==> src/rtl/sipo_frame_ctrl_if.sv <==
// Producer word stream and frame-presentation handshake of the SIPO frame controller.
// master = producer/consumer side, slave = controller side.
interface sipo_frame_ctrl_if #(
    parameter int DATA_WID   = 8,
    parameter int MEMORY_WID = 4
);
    localparam int CNT_WID = $clog2(MEMORY_WID + 1);

    logic                in_valid;
    logic                in_ready;
    logic [DATA_WID-1:0] in_data;
    logic                in_last;
    logic                frame_valid;
    logic                frame_ready;
    logic [CNT_WID-1:0]  frame_count;
    logic                frame_timeout;

    modport master (
        output in_valid, in_data, in_last, frame_ready,
        input  in_ready, frame_valid, frame_count, frame_timeout
    );

    modport slave (
        input  in_valid, in_data, in_last, frame_ready,
        output in_ready, frame_valid, frame_count, frame_timeout
    );
endinterface

==> src/rtl/sipo_frame_ctrl.sv <==
// Sequencer for a SIPO buffer: word intake, shift/clear strobes, frame handshake.
// Optional idle timeout that force-closes partial frames: SIPO_CTRL_TIMEOUT_EN.
//
// state | meaning
// IDLE  | no words collected, cnt = 0
// FILL  | 1 <= cnt < MEMORY_WID words collected
// HOLD  | frame presented to consumer, producer stalled
module sipo_frame_ctrl #(
    parameter int DATA_WID    = 8,
    parameter int MEMORY_WID  = 4,
    parameter int TIMEOUT_CYC = 16
) (
    input  logic                clk,
    input  logic                rst,
    sipo_frame_ctrl_if.slave    bus,
    output logic                shift_en,
    output logic [DATA_WID-1:0] shift_data,
    output logic                sipo_clr
);
    localparam int CNT_WID = $clog2(MEMORY_WID + 1);

    typedef enum logic [1:0] {
        IDLE = 2'd0,
        FILL = 2'd1,
        HOLD = 2'd2
    } state_t;

    state_t             state_q, state_d;
    logic [CNT_WID-1:0] cnt_q, cnt_d;
    logic               fv_q, fv_d;
    logic [CNT_WID-1:0] fc_q, fc_d;
    logic               fto_q, fto_d;
    logic               in_ready_int;
    logic               accept;
    logic               expire;

    assign in_ready_int = !rst && (state_q != HOLD);
    assign accept       = bus.in_valid && in_ready_int;

    assign bus.in_ready    = in_ready_int;
    assign bus.frame_valid = fv_q;
    assign bus.frame_count = fc_q;
    assign shift_en        = accept;
    assign shift_data      = bus.in_data;
    assign sipo_clr        = rst || ((state_q == HOLD) && bus.frame_ready);

`ifdef SIPO_CTRL_TIMEOUT_EN
    localparam int TMR_WID = $clog2(TIMEOUT_CYC + 1);

    logic [TMR_WID-1:0] tmr_q, tmr_d;

    // Down-counter reloaded on every accept; terminal count at zero while idle in FILL.
    always_comb begin
        tmr_d = tmr_q;
        if (accept) begin
            tmr_d = TMR_WID'(TIMEOUT_CYC - 1);
        end else if ((state_q == FILL) && (tmr_q != '0)) begin
            tmr_d = tmr_q - TMR_WID'(1);
        end
    end

    assign expire = (state_q == FILL) && !accept && (tmr_q == '0);

    always_ff @(posedge clk) begin
        if (rst) begin
            tmr_q <= '0;
        end else begin
            tmr_q <= tmr_d;
        end
    end

    assign bus.frame_timeout = fto_q;
`else
    assign expire            = 1'b0;
    assign bus.frame_timeout = 1'b0;
`endif

    always_comb begin
        state_d = state_q;
        cnt_d   = cnt_q;
        fv_d    = fv_q;
        fc_d    = fc_q;
        fto_d   = fto_q;
        case (state_q)
            IDLE, FILL: begin
                if (accept) begin
                    if ((cnt_q == CNT_WID'(MEMORY_WID - 1)) || bus.in_last) begin
                        state_d = HOLD;
                        fv_d    = 1'b1;
                        fc_d    = cnt_q + CNT_WID'(1);
                        fto_d   = 1'b0;
                        cnt_d   = '0;
                    end else begin
                        state_d = FILL;
                        cnt_d   = cnt_q + CNT_WID'(1);
                    end
                end else if (expire) begin
                    state_d = HOLD;
                    fv_d    = 1'b1;
                    fc_d    = cnt_q;
                    fto_d   = 1'b1;
                    cnt_d   = '0;
                end
            end
            HOLD: begin
                if (bus.frame_ready) begin
                    state_d = IDLE;
                    fv_d    = 1'b0;
                    fc_d    = '0;
                    fto_d   = 1'b0;
                end
            end
            default: begin
                state_d = IDLE;
                cnt_d   = '0;
                fv_d    = 1'b0;
                fc_d    = '0;
                fto_d   = 1'b0;
            end
        endcase
    end

    always_ff @(posedge clk) begin
        if (rst) begin
            state_q <= IDLE;
            cnt_q   <= '0;
            fv_q    <= 1'b0;
            fc_q    <= '0;
            fto_q   <= 1'b0;
        end else begin
            state_q <= state_d;
            cnt_q   <= cnt_d;
            fv_q    <= fv_d;
            fc_q    <= fc_d;
            fto_q   <= fto_d;
        end
    end
endmodule

==> src/flat_wrapper.sv <==
// flat-port wrapper written by rule: the top's interface ports become plain ports
module sipo_frame_ctrl_flat 
#(
    parameter int DATA_WID    = 8,
    parameter int MEMORY_WID  = 4,
    parameter int TIMEOUT_CYC = 16
)
  (clk, rst, shift_en, shift_data, sipo_clr, bus_in_valid, bus_in_data, bus_in_last, bus_frame_ready, bus_in_ready, bus_frame_valid, bus_frame_count, bus_frame_timeout);
  sipo_frame_ctrl_if #(.DATA_WID(DATA_WID), .MEMORY_WID(MEMORY_WID)) bus_i ();
  input  logic clk;
  input  logic rst;
  output logic shift_en;
  output logic [DATA_WID-1:0] shift_data;
  output logic sipo_clr;
  input wire logic [$bits(bus_i.in_valid)-1:0] bus_in_valid;
  input wire logic [$bits(bus_i.in_data)-1:0] bus_in_data;
  input wire logic [$bits(bus_i.in_last)-1:0] bus_in_last;
  input wire logic [$bits(bus_i.frame_ready)-1:0] bus_frame_ready;
  output wire logic [$bits(bus_i.in_ready)-1:0] bus_in_ready;
  output wire logic [$bits(bus_i.frame_valid)-1:0] bus_frame_valid;
  output wire logic [$bits(bus_i.frame_count)-1:0] bus_frame_count;
  output wire logic [$bits(bus_i.frame_timeout)-1:0] bus_frame_timeout;
  assign bus_i.in_valid = bus_in_valid;
  assign bus_i.in_data = bus_in_data;
  assign bus_i.in_last = bus_in_last;
  assign bus_i.frame_ready = bus_frame_ready;
  assign bus_in_ready = bus_i.in_ready;
  assign bus_frame_valid = bus_i.frame_valid;
  assign bus_frame_count = bus_i.frame_count;
  assign bus_frame_timeout = bus_i.frame_timeout;
  sipo_frame_ctrl #(.DATA_WID(DATA_WID), .MEMORY_WID(MEMORY_WID), .TIMEOUT_CYC(TIMEOUT_CYC)) u_core (.clk(clk), .rst(rst), .bus(bus_i), .shift_en(shift_en), .shift_data(shift_data), .sipo_clr(sipo_clr));
endmodule
==> config.mk <==
export PLATFORM = ihp-sg13g2
export DESIGN_NAME = sipo_frame_ctrl_flat
export DESIGN_NICKNAME = d
export VERILOG_FILES = /design/src/rtl/sipo_frame_ctrl_if.sv /design/src/rtl/sipo_frame_ctrl.sv /design/src/flat_wrapper.sv
export SDC_FILE = /design/constraint.sdc
export NUM_CORES = 1
export LEC_CHECK = 0
export ABC_AREA = 1
export BUFFER_PORTS_ARGS = -buffer_cell sg13g2_buf_2
export CAP_MARGIN = 20
export CELL_PAD_IN_SITES_DETAIL_PLACEMENT = 2
export CELL_PAD_IN_SITES_GLOBAL_PLACEMENT = 2
export CORE_AREA = 18 18 81 84
export CTS_CLUSTER_SIZE = 7
export DETAILED_ROUTE_END_ITERATION = 8
export DIE_AREA = 0 0 99 102
export PLACE_DENSITY = 0.89
export SLEW_MARGIN = 20
export SYNTH_ARGS = -nofsm -noshare
export SYNTH_HDL_FRONTEND = slang
export SYNTH_SLANG_ARGS = --single-unit
==> constraint.sdc <==
create_clock -name clk -period 1 [get_ports clk]
set_clock_uncertainty 0.05 [all_clocks]
set_input_delay 0.15 -clock clk [delete_from_list [all_inputs] [get_ports clk]]
set_output_delay 0.15 -clock clk [all_outputs]
set_load 0.02 [all_outputs]
# Yosys cells after proc, flatten, opt, wreduce, memory -nomap -nowiden
# Cells that the tools add are included.
# word_totals
regBits	9
input_bits	13
output_inout_bits	16
elab_cells	39
# classes
n_bitwise	1
n_addsub	1
eq_ne	7
reduce_logical	11
muxes	15
# ops
op	n
$mux W3	5
$pmux W3 S2	2
$mux W2	3
$ne A2 B2 Y1 const B	3
$pmux W2 S2	1
$reduce_and A2 Y1	2
$add A3 B1 Y3 const B	1
$eq A3 B2 Y1 const B	1
$logic_and A1 B1 Y1	3
$mux W1	3
$reduce_and A3 Y1	1
$eq A2 B1 Y1 const B	1
$eq A2 B2 Y1 const B	1
$logic_not A2 Y1	1
$logic_or A1 B1 Y1	2
$ne A2 B1 Y1 const B	1
$pmux W1 S2	1
$reduce_or A2 Y1	1
$logic_not A1 Y1	1
$not A1 Y1	1

# Logic depth before layout (Yosys ltp)
# Gate-level depths: netlist of run 1.
# logic_depth
depth_word	5
mapped_depth	8
mapped_depth_nobuf	8

# Worst setup path before layout of run 1
# No wires, ideal clock.
# synth_path
kind	register -> register
start	reg u_core.state_q[1]
end	reg u_core.fv_q (netlist: u_core.bus.frame_valid)
setup_time_ns	0.125
period_less_slack_ns	0.915
path_slack_ns	0.085
path_stages_with_launch	6
t_required_ns	0.825
n_path_buf	0
t_arrival_ns	0.740
cell_sequence	dfrbpq_1 nand2_2 nand3_1 inv_1 nand4_1 a21oi_1
# synth_between
elab_chain_len	5
elab_cells_between_ends	12
classes_between	eq/ne: 6; mux: 1; reduce/logical: 5
# synth_rtl
element	line	source
from (decl)	sipo_frame_ctrl.sv:28	state_t state_q, state_d;
from (signal assigned)	sipo_frame_ctrl.sv:131	state_q <= state_d;
$ne A2 B2 Y1	sipo_frame_ctrl.sv:37	assign in_ready_int = !rst && (state_q != HOLD);
$logic_and A1 B1 Y1	sipo_frame_ctrl.sv:37	
$logic_and A1 B1 Y1	sipo_frame_ctrl.sv:38	assign accept = bus.in_valid && in_ready_int;
net shift_en	flat_wrapper.sv:12	output logic shift_en;
$ne A2 B2 Y1 (no line)	-	
$reduce_and A3 Y1 (no line)	-	
to (signal assigned)	sipo_frame_ctrl.sv:133	fv_q <= fv_d;
to (decl)	sipo_frame_ctrl.sv:30	logic fv_q, fv_d;
# The timed path passes the listed nets, and every way through them passes these cells.
# A chain may end at the register's enable or synchronous reset.

# Worst setup path in the final report of run 1
# layout_path
start	reg u_core.state_q[0]
end	reg u_core.fc_q[2] (netlist: u_core.bus.frame_count[2])
# layout_between
elab_chain_len	5
elab_cells_between_ends	12
classes_between	eq/ne: 6; mux: 1; reduce/logical: 5
# layout_rtl
element	line	source
$ne A2 B2 Y1	sipo_frame_ctrl.sv:37	
$logic_and A1 B1 Y1	sipo_frame_ctrl.sv:37	
$logic_and A1 B1 Y1	sipo_frame_ctrl.sv:38	
$ne A2 B2 Y1 (no line)	-	
$reduce_and A3 Y1 (no line)	-	
to (signal assigned)	sipo_frame_ctrl.sv:128	fc_q <= '0;
to (signal assigned)	sipo_frame_ctrl.sv:134	fc_q <= fc_d;
to (decl)	sipo_frame_ctrl.sv:31	logic [CNT_WID-1:0] fc_q, fc_d;
# Parallel ways exist; a longest one is shown, timed or not.

==> results.json, run 1 <==
{
  "outcome": "complete, but fails checks",
  "violations": "negative setup slack",
  "cts_tree": "done",
  "initial_utilization": 0.253,
  "num_rows": 17,
  "fp.dieW_um": 99,
  "dieHeight_um": 102,
  "yosys_warnings": 1,
  "p_sw_frac": 0.221,
  "final_area_um2": 1310,
  "htreeDepth": 1,
  "clk_pin_slew_worst_paths_ns": 0.06,
  "dr.pass1.iters": 4,
  "crit_required_ns": 0.99,
  "num_tap_cells": 0,
  "fmaxAchievable_ghz": 0.943,
  "synth_commonest_cells": "9 x a21oi_1, 9 x buf_1, 9 x dfrbpq_1, 9 x inv_1, 9 x nor2_1",
  "drive_gt1_frac": 0.355,
  "syn_to_final_growth_pct": 29.3,
  "numPortBuffers": 11,
  "cts_sinks": 9,
  "syn_inst": 75,
  "yosysTopAreaCell": "dfrbpq_1",
  "power_frac_comb": 0.179,
  "hpwl_um": 1830,
  "max_cap_violations": 0,
  "via_count": 519,
  "cts.path.max_buffers": 2,
  "hold_path.class": "in -> reg",
  "grt_max_degree": 7,
  "slew_headroom": 0.932,
  "timing.final.ws_setup_ns": -0.0605,
  "grt_pass1_wl_um": 3640,
  "drv_fanout": 0,
  "clk_latency_ns": 0.16,
  "clockPowerShare": 0.182,
  "p_leak_nw": 170,
  "grt_pass1_vias": 582,
  "slew_viol_final": 0,
  "synth_area_leaders": "dfrbpq_1 43%, a21oi_1 8.1%, buf_1 6.4%",
  "ant_nets": 0,
  "antenna_found_initial": 0,
  "dpl_cell_area_um2": 1110,
  "whs_ns": 0.165,
  "coreArea_um2": 4010,
  "viasPerCell": 4.85,
  "p_int_mw": 0.633,
  "dieArea_um2": 10100,
  "cts-root-buf": "buf_2",
  "syn_avg_cell_area_um2": 13.5,
  "num_io_pins": 29,
  "rsz0062_at_grt": "true",
  "pwr-share-seq": 0.640,
  "synth-seq-cells": 9,
  "drcViolationCount": 0,
  "synth_top_cell_area_share": 0.435,
  "n_antenna_cell": 0,
  "cp.arrival_ns": 1.05,
  "synth_ff_type": "dfrbpq_1",
  "grt_overflow_total": 0,
  "tightest_slew_ns": 0.170,
  "ir_worst_vdd_uv": 2440,
  "synthesis.area_um2": 1010,
  "critPathKind": "reg -> reg",
  "synth.distinct_cells": 17,
  "cp_max_fo": 4,
  "wl_metal2_um": 1440,
  "powerDensity_nw_per_um2": 619,
  "finalSetupViolations": 7,
  "drtIter0Drc": 37,
  "finalWirelength_um": 2510,
  "finalHoldViolCount": 0,
  "cp-end-kind": "register",
  "fill_cells": 299,
  "nets": 121,
  "grt_usage": 0.0338,
  "crit_path_start_kind": "register",
  "gp_congestion": 0.498,
  "synth-seq-area-share": 0.435,
  "layout_min_cycle_time_ns": 1.06,
  "numCtsBuffers": 3,
  "wl_metal4_um": 44,
  "dr_wl_metal3_um": 1030,
  "finalCritPeriodShare": 1.06,
  "p_sw_mw": 0.179,
  "wl_per_cell_um": 23.5
}
## per-layer routing
| metal | global-route usage | part of all wire | vias to the layer above |
|---|---|---|---|
| Metal5 | 0 | 0 | - |
| Metal4 | 0 | 0.018 | 0 |
| Metal3 | 0.0531 | 0.41 | 6 |
| Metal2 | 0.0851 | 0.57 | 224 |
| Metal1 | - | - | 289 |
## area by class of cell
type                       instances  area (um2)  area share
clock buffer                       3        27.2      0.0207
clock inverter                     1        5.44     0.00415
inverter                          11        88.9      0.0678
multi-input combinational         43         408       0.311
sequential                         9         443       0.337
tie                               10        72.6      0.0553
timing repair buffer              30         267       0.203
## cell families after synthesis
family / synth area share
AO/OA/AOI/OAI: 0.0984
buffers and inverters: 0.182
AND/OR/NAND/NOR: 0.270
flip-flops: 0.435
other: 0.0143
## sequential cells by signal, summed over array words and instances, names as in the netlist
| name | count |
|---|---|
| u_core.bus.frame_count | 3 |
| u_core.cnt_q | 3 |
| u_core.state_q | 2 |
| u_core.bus.frame_valid | 1 |
## power by group through the flow
stage                     Clock [mW]  Combinational [mW]  Sequential (mW)
after floorplan                    0              0.0870            0.533
after global placement             0               0.110            0.526
after detailed placement           0               0.114            0.526
after CTS                      0.157               0.125            0.517
after global routing           0.173               0.165            0.520
final                          0.148               0.145            0.519
## placed cells by master (no fill, tap or decap)
cell      instances
a21oi_1           4
a21oi_2           5
buf_1            14
buf_2            17
buf_4             1
buf_8             1
dfrbpq_1          8
dfrbpq_2          1
inv_1             6
inv_2             3
inv_4             2
inv_8             1
nand2_1           5
nand2_2           5
nand3_1           5
nand4_1           2
nor2_1            9
nor2_2            2
nor3_1            4
o21ai_1           2
tiehi             9
tielo             1
## critical path: stages (launching register included)
cell and delay (ns):
dfrbpq_2 0.20, inv_2 0.03, nand2_2 0.06, buf_1 0.09, nor2_1 0.15, inv_2 0.08, nand3_1 0.06, buf_4 0.11
nand2_1 0.06, a21oi_1 0.06
## final timing paths
check / endpoint / slack, ns / depth (start not counted) / from
worst max-delay path: u_core.bus.frame_count[2] / -0.06 / 9 / u_core.state_q[0]
worst min-delay path: u_core.bus.frame_count[1] / 0.17 / 4 / rst
worst max register to register: u_core.bus.frame_count[2] / -0.06 / 9 / u_core.state_q[0]
worst min register to register: u_core.bus.frame_valid / 0.26 / 2 / u_core.bus.frame_valid
## per-stage QoR
stage / cells / util / TNS [ns] / total power, mW / setup slack (ns)
global placement: 91 / 0.278 / 0 / 0.636 / 0.0730
global route: 107 / 0.327 / -0.990 / 0.857 / -0.140
detailed placement: 91 / 0.278 / -0.0483 / 0.640 / -0.0196
floorplan: 83 / - / 0 / 0.620 / 0.0853
finish: 107 / 0.327 / -0.278 / 0.812 / -0.0605
CTS: 100 / 0.300 / -0.0126 / 0.799 / -0.00704
## timing repair
item | in CTS | in global routing
setup buffers | 5 | 8
hold buffers | 0 | 0
pin swaps | 1 | 6
cloned | 0 | 0
setup endpoints to repair | 5 | 12
gates resized for setup | 1 | 17
Power figures use the tool's default switching activity.
==> inputs of run 2 (changes only) <==
Settings changed: CORE_AREA 18 18 81 84 to 24 24 87 90, DIE_AREA 0 0 99 102 to 0 0 111 114.
==> run 2 against run 1 <==
The flow still finishes with violations (negative setup slack). Global-route usage fell by 0.56 points. Core utilization rose by 1.5 points. Final cell count fell by 2.8%. Sequential share of layout area rose by 0.37 points. Cell area fell by 0.69%. Flip-flop and latch count did not move.
==> results.json, run 2 (synthesized netlist as in run 1, its figures left out) <==
{
  "dr.pass1.iters": 2,
  "outcome": "complete, but fails checks",
  "final_area_um2": 1300,
  "timing.final.ws_setup_ns": -0.0179,
  "hold_path.class": "in -> reg",
  "num_io_pins": 29,
  "cts-root-buf": "buf_2",
  "wl_per_cell_um": 24.7,
  "clk_pin_slew_worst_paths_ns": 0.06,
  "slowest_stage": "dfrbpq_2",
  "tightest_slew_ns": 0.140,
  "grt_overflow_total": 0,
  "cts_tree": "done",
  "worstRegToRegCells": 8,
  "coreArea_um2": 3800,
  "r2r_start": "u_core.state_q[1]",
  "holdPathStages": 4,
  "ff2ff_setup_slack_ns": -0.02,
  "power_frac_comb": 0.183,
  "finalCritPeriodShare": 1.02,
  "path_buf_inv": 4,
  "cp.arrival_ns": 1.00,
  "max_stage_delay_ns": 0.22,
  "clk_latency_ns": 0.16,
  "ant_nets": 0,
  "drive_gt1_frac": 0.365,
  "utilization": 0.343,
  "grt_max_degree": 7,
  "fp.dieW_um": 111,
  "min_to": "u_core.bus.frame_count[1]",
  "numCtsBuffers": 3,
  "cp-end-kind": "register",
  "slew_viol_final": 0,
  "crit_path_start_kind": "register",
  "hpwl_um": 1910,
  "syn_to_final_growth_pct": 28.4,
  "cp_max_fo": 4,
  "dieHeight_um": 114,
  "grt_usage": 0.0282,
  "finalSetupViolations": 3,
  "final_common_cell": "buf_2",
  "drv_fanout": 0,
  "viasPerCell": 5.01,
  "p_sw_mw": 0.181,
  "final_cell_mix": "16 x buf_2, 11 x buf_1, 9 x tiehi",
  "fmaxAchievable_ghz": 0.982,
  "n_antenna_cell": 0,
  "finalWirelength_um": 2570,
  "htreeDepth": 1,
  "pwr-share-seq": 0.638,
  "p_int_mw": 0.635,
  "wl_metal4_um": 1,
  "gp_congestion": 0.496,
  "layout_min_cycle_time_ns": 1.02,
  "pre_cts_ws_ns": -0.0255,
  "wl_metal2_um": 1560,
  "critical_path.top_delay_family": "simple AND/OR/NAND/NOR gates",
  "num_tap_cells": 0,
  "dieArea_um2": 12700,
  "nets": 118,
  "rsz0062_at_grt": "true",
  "drtIter0Drc": 10,
  "initial_utilization": 0.267,
  "p_total_mw": 0.816,
  "drcViolationCount": 0,
  "p_sw_frac": 0.222,
  "max_cap_violations": 0,
  "finalHoldViolCount": 0,
  "crit_chain": "nand2_2 > buf_1 > nor2_2 > inv_2 > nand3_1 > buf_2 > inv_4 > nor3_2",
  "grt_pass1_wl_um": 3790,
  "p_leak_nw": 158,
  "cts.path.max_buffers": 2,
  "cts_sinks": 9,
  "violations": "negative setup slack",
  "hp-start": "rst",
  "dpl_cell_area_um2": 1110,
  "dr_wl_metal3_um": 1000,
  "clockPowerShare": 0.179,
  "slew_headroom": 0.944,
  "crit_required_ns": 0.98,
  "critPathKind": "reg -> reg",
  "hold_buffers": 0,
  "powerDensity_nw_per_um2": 626,
  "whs_ns": 0.151,
  "num_rows": 16,
  "grt_pass1_vias": 595,
  "ir_worst_vdd_uv": 3200,
  "regToRegEndpoint": "u_core.state_q[0]",
  "numPortBuffers": 11,
  "via_count": 521,
  "antenna_found_initial": 0
}
run 2: through the flow:
stage               std cells  setup TNS (ns)
CTS                        99        -0.00772
detailed placement         91         -0.0631
global placement           91               0
floorplan                  83               0
finish                    104         -0.0471
global route              104          -0.708
run 2: worst register-to-register path: stages, from the launching register on:
cell and delay, ns:
dfrbpq_2 0.22, nand2_2 0.08, buf_1 0.10, nor2_2 0.09
inv_2 0.06, nand3_1 0.06, buf_2 0.10, inv_4 0.03
nor3_2 0.09
run 2: power by group through the flow:
stage	clock [mW]	sequential (mW)	combinational [mW]
floorplan	0	0.533	0.0870
detailed placement	0	0.527	0.116
global route	0.172	0.521	0.167
global placement	0	0.527	0.110
CTS	0.154	0.519	0.125
finish	0.146	0.521	0.150
run 2: final cells by class:
class                      instances  area [um2]
clock buffer                       3        27.2
inverter                          11        83.5
sequential                         9         445
timing repair buffer              27         259
tie                               10        72.6
multi-input combinational         43         410
clock inverter                     1        5.44
fill                             283        2500
run 2: how the worst max path moves through the flow:
stage / start / end / slack (ns) / cells after the start
CTS: u_core.state_q[0] / u_core.state_q[0] / -0.008 / 6
global route: u_core.state_q[0] / u_core.bus.frame_count[1] / -0.11 / 10
detailed placement: u_core.state_q[1] / u_core.bus.frame_count[1] / -0.03 / 7
finish: u_core.state_q[1] / u_core.state_q[0] / -0.02 / 8
global placement: u_core.state_q[1] / u_core.state_q[0] / 0.05 / 6
floorplan: u_core.state_q[1] / u_core.bus.frame_valid / 0.09 / 5
run 2: timing repair:
item	4_1_cts	5_1_grt
pin swaps	1	4
endpoints found under the setup margin	6	12
gates resized for setup	3	14
setup buffers	4	5
run 2: routing by layer:
| metal | part of all wire | global-route usage |
|---|---|---|
| Metal3 | 0.39 | 0.0395 |
| Metal2 | 0.61 | 0.0787 |
| Metal4 | 0.00039 | 0 |
| Metal5 | 0 | 0 |
==> inputs of run 3 (changes only) <==
Settings changed: SKIP_LAST_GASP from default to 1.
==> run 3 against run 2 <==
The flow still finishes with violations (negative setup slack). Combinational power is essentially flat. Routed wire length about the same. Global-route usage stayed put. Flip-flop and latch count is the same. Largest cell class unchanged. Cell area stayed put. Clock-buffer cell count unchanged. Die area unchanged. Setup slack is essentially flat. Critical path depth stayed put. Final cell count is the same.
==> results.json, run 3 (synthesized netlist as in run 1, its figures left out) <==
{
  "outcome": "complete, but fails checks",
  "violations": "negative setup slack",
  "final_area_um2": 1300,
  "cts_tree": "done",
  "hp-start": "rst",
  "max_stage_delay_ns": 0.22,
  "coreArea_um2": 3800,
  "dr.pass1.iters": 2,
  "numPortBuffers": 11,
  "finalCritPeriodShare": 1.02,
  "wl_metal2_um": 1560,
  "dpl_cell_area_um2": 1110,
  "timing.final.ws_setup_ns": -0.0182,
  "hold_buffers": 0,
  "crit_required_ns": 0.98,
  "max_cap_violations": 0,
  "gp_congestion": 0.496,
  "top_layer": "Metal4",
  "ir_worst_vdd_uv": 3200,
  "num_io_pins": 29,
  "grt_pass1_wl_um": 3790,
  "clk_pin_slew_worst_paths_ns": 0.06,
  "viasPerCell": 5.01,
  "nets": 118,
  "n_antenna_cell": 0,
  "syn_to_final_growth_pct": 28.4,
  "dieArea_um2": 12700,
  "grt_usage": 0.0282,
  "fin_cells": 104,
  "min_to": "u_core.bus.frame_count[1]",
  "dieHeight_um": 114,
  "dr_wl_metal3_um": 1000,
  "critPathKind": "reg -> reg",
  "crit_path_start_kind": "register",
  "crit_chain": "nand2_2 > buf_1 > nor2_2 > inv_2 > nand3_1 > buf_2 > inv_4 > nor3_2",
  "path_buf_inv": 4,
  "finalSetupViolations": 3,
  "hpwl_um": 1910,
  "cp-end-kind": "register",
  "cts.path.max_buffers": 2,
  "pre_cts_ws_ns": -0.0255,
  "fp.dieW_um": 111,
  "wl_per_cell_um": 24.7,
  "grt_max_degree": 7,
  "slew_viol_final": 0,
  "wl_metal4_um": 1,
  "drtIter0Drc": 10,
  "via_count": 521,
  "drive_gt1_frac": 0.365,
  "initial_utilization": 0.267,
  "cts_sinks": 9,
  "finalWirelength_um": 2570,
  "num_rows": 16,
  "r2r_start": "u_core.state_q[1]",
  "num_tap_cells": 0,
  "drv_fanout": 0,
  "finalHoldViolCount": 0,
  "drcViolationCount": 0,
  "ff2ff_setup_slack_ns": -0.02,
  "final_cell_mix": "16 x buf_2, 11 x buf_1, 9 x tiehi",
  "critical_path.top_delay_family": "simple AND/OR/NAND/NOR gates",
  "final_common_cell": "buf_2",
  "powerDensity_nw_per_um2": 626,
  "grt_pass1_vias": 595,
  "hold_path.class": "in -> reg",
  "cp.arrival_ns": 1.00,
  "fmaxAchievable_ghz": 0.982,
  "cp_max_fo": 4,
  "place_inst": 91,
  "slew_headroom": 0.944,
  "rsz0062_at_grt": "true",
  "utilization": 0.343,
  "whs_ns": 0.151,
  "clk_latency_ns": 0.16,
  "worstRegToRegCells": 8,
  "numCtsBuffers": 3,
  "antenna_found_initial": 0,
  "grt_overflow_total": 0,
  "regToRegEndpoint": "u_core.state_q[0]",
  "fill_cells": 283,
  "cts-root-buf": "buf_2",
  "p_leak_nw": 158,
  "ant_nets": 0,
  "slowest_stage": "dfrbpq_2",
  "layout_min_cycle_time_ns": 1.02,
  "tightest_slew_ns": 0.140,
  "holdPathStages": 4,
  "htreeDepth": 1
}
[run 3: routing by layer]
| layer | vias to the layer above | track usage |
|---|---|---|
| Metal1 | 285 | - |
| Metal2 | 234 | 0.0787 |
| Metal3 | 2 | 0.0395 |
| Metal4 | 0 | 0 |
| Metal5 | - | 0 |
[run 3: tightest hold or removal path: stages]
cell,delay [ns]
buf_2,0.09
inv_8,0.03
nand2_1,0.04
nor2_2,0.03
[run 3: how the worst max path moves through the flow]
| stage | endpoint | startpoint | cells after the start | slack (ns) |
|---|---|---|---|---|
| detailed placement | u_core.bus.frame_count[1] | u_core.state_q[1] | 7 | -0.03 |
| CTS | u_core.state_q[0] | u_core.state_q[0] | 6 | -0.008 |
| floorplan | u_core.bus.frame_valid | u_core.state_q[1] | 5 | 0.09 |
| finish | u_core.state_q[0] | u_core.state_q[1] | 8 | -0.02 |
| global route | u_core.bus.frame_count[1] | u_core.state_q[0] | 10 | -0.11 |
| global placement | u_core.state_q[0] | u_core.state_q[1] | 6 | 0.05 |
[run 3: what timing repair did]
item / in CTS / in global routing
endpoints found under the setup margin: 6 / 12
resized for setup: 3 / 14
endpoints found under the hold margin: 0 / 0
cloned: 0 / 0
setup buffers: 4 / 5
pin swaps: 1 / 4
[run 3: cell type report]
type / instances / area [um2] / area share
inverters: 11 / 83.5 / 0.0641
tie cells: 10 / 72.6 / 0.0557
flip-flops and latches: 9 / 445 / 0.341
repair buffers: 27 / 259 / 0.199
clock inverters: 1 / 5.44 / 0.00418
multi-input cells: 43 / 410 / 0.315
clock buffers: 3 / 27.2 / 0.0209
[run 3: report_power, final]
| part | internal (mW) | switching (mW) |
|---|---|---|
| Combinational | 0.0597 | 0.0898 |
| Clock | 0.0627 | 0.0828 |
| Sequential | 0.512 | 0.00851 |
| Total | 0.635 | 0.181 |
[run 3: metrics by stage]
stage / power, mW / TNS (ns)
floorplan: 0.620 / 0
global placement: 0.637 / 0
detailed placement: 0.643 / -0.0631
CTS: 0.798 / -0.00772
global route: 0.860 / -0.708
finish: 0.816 / -0.0482
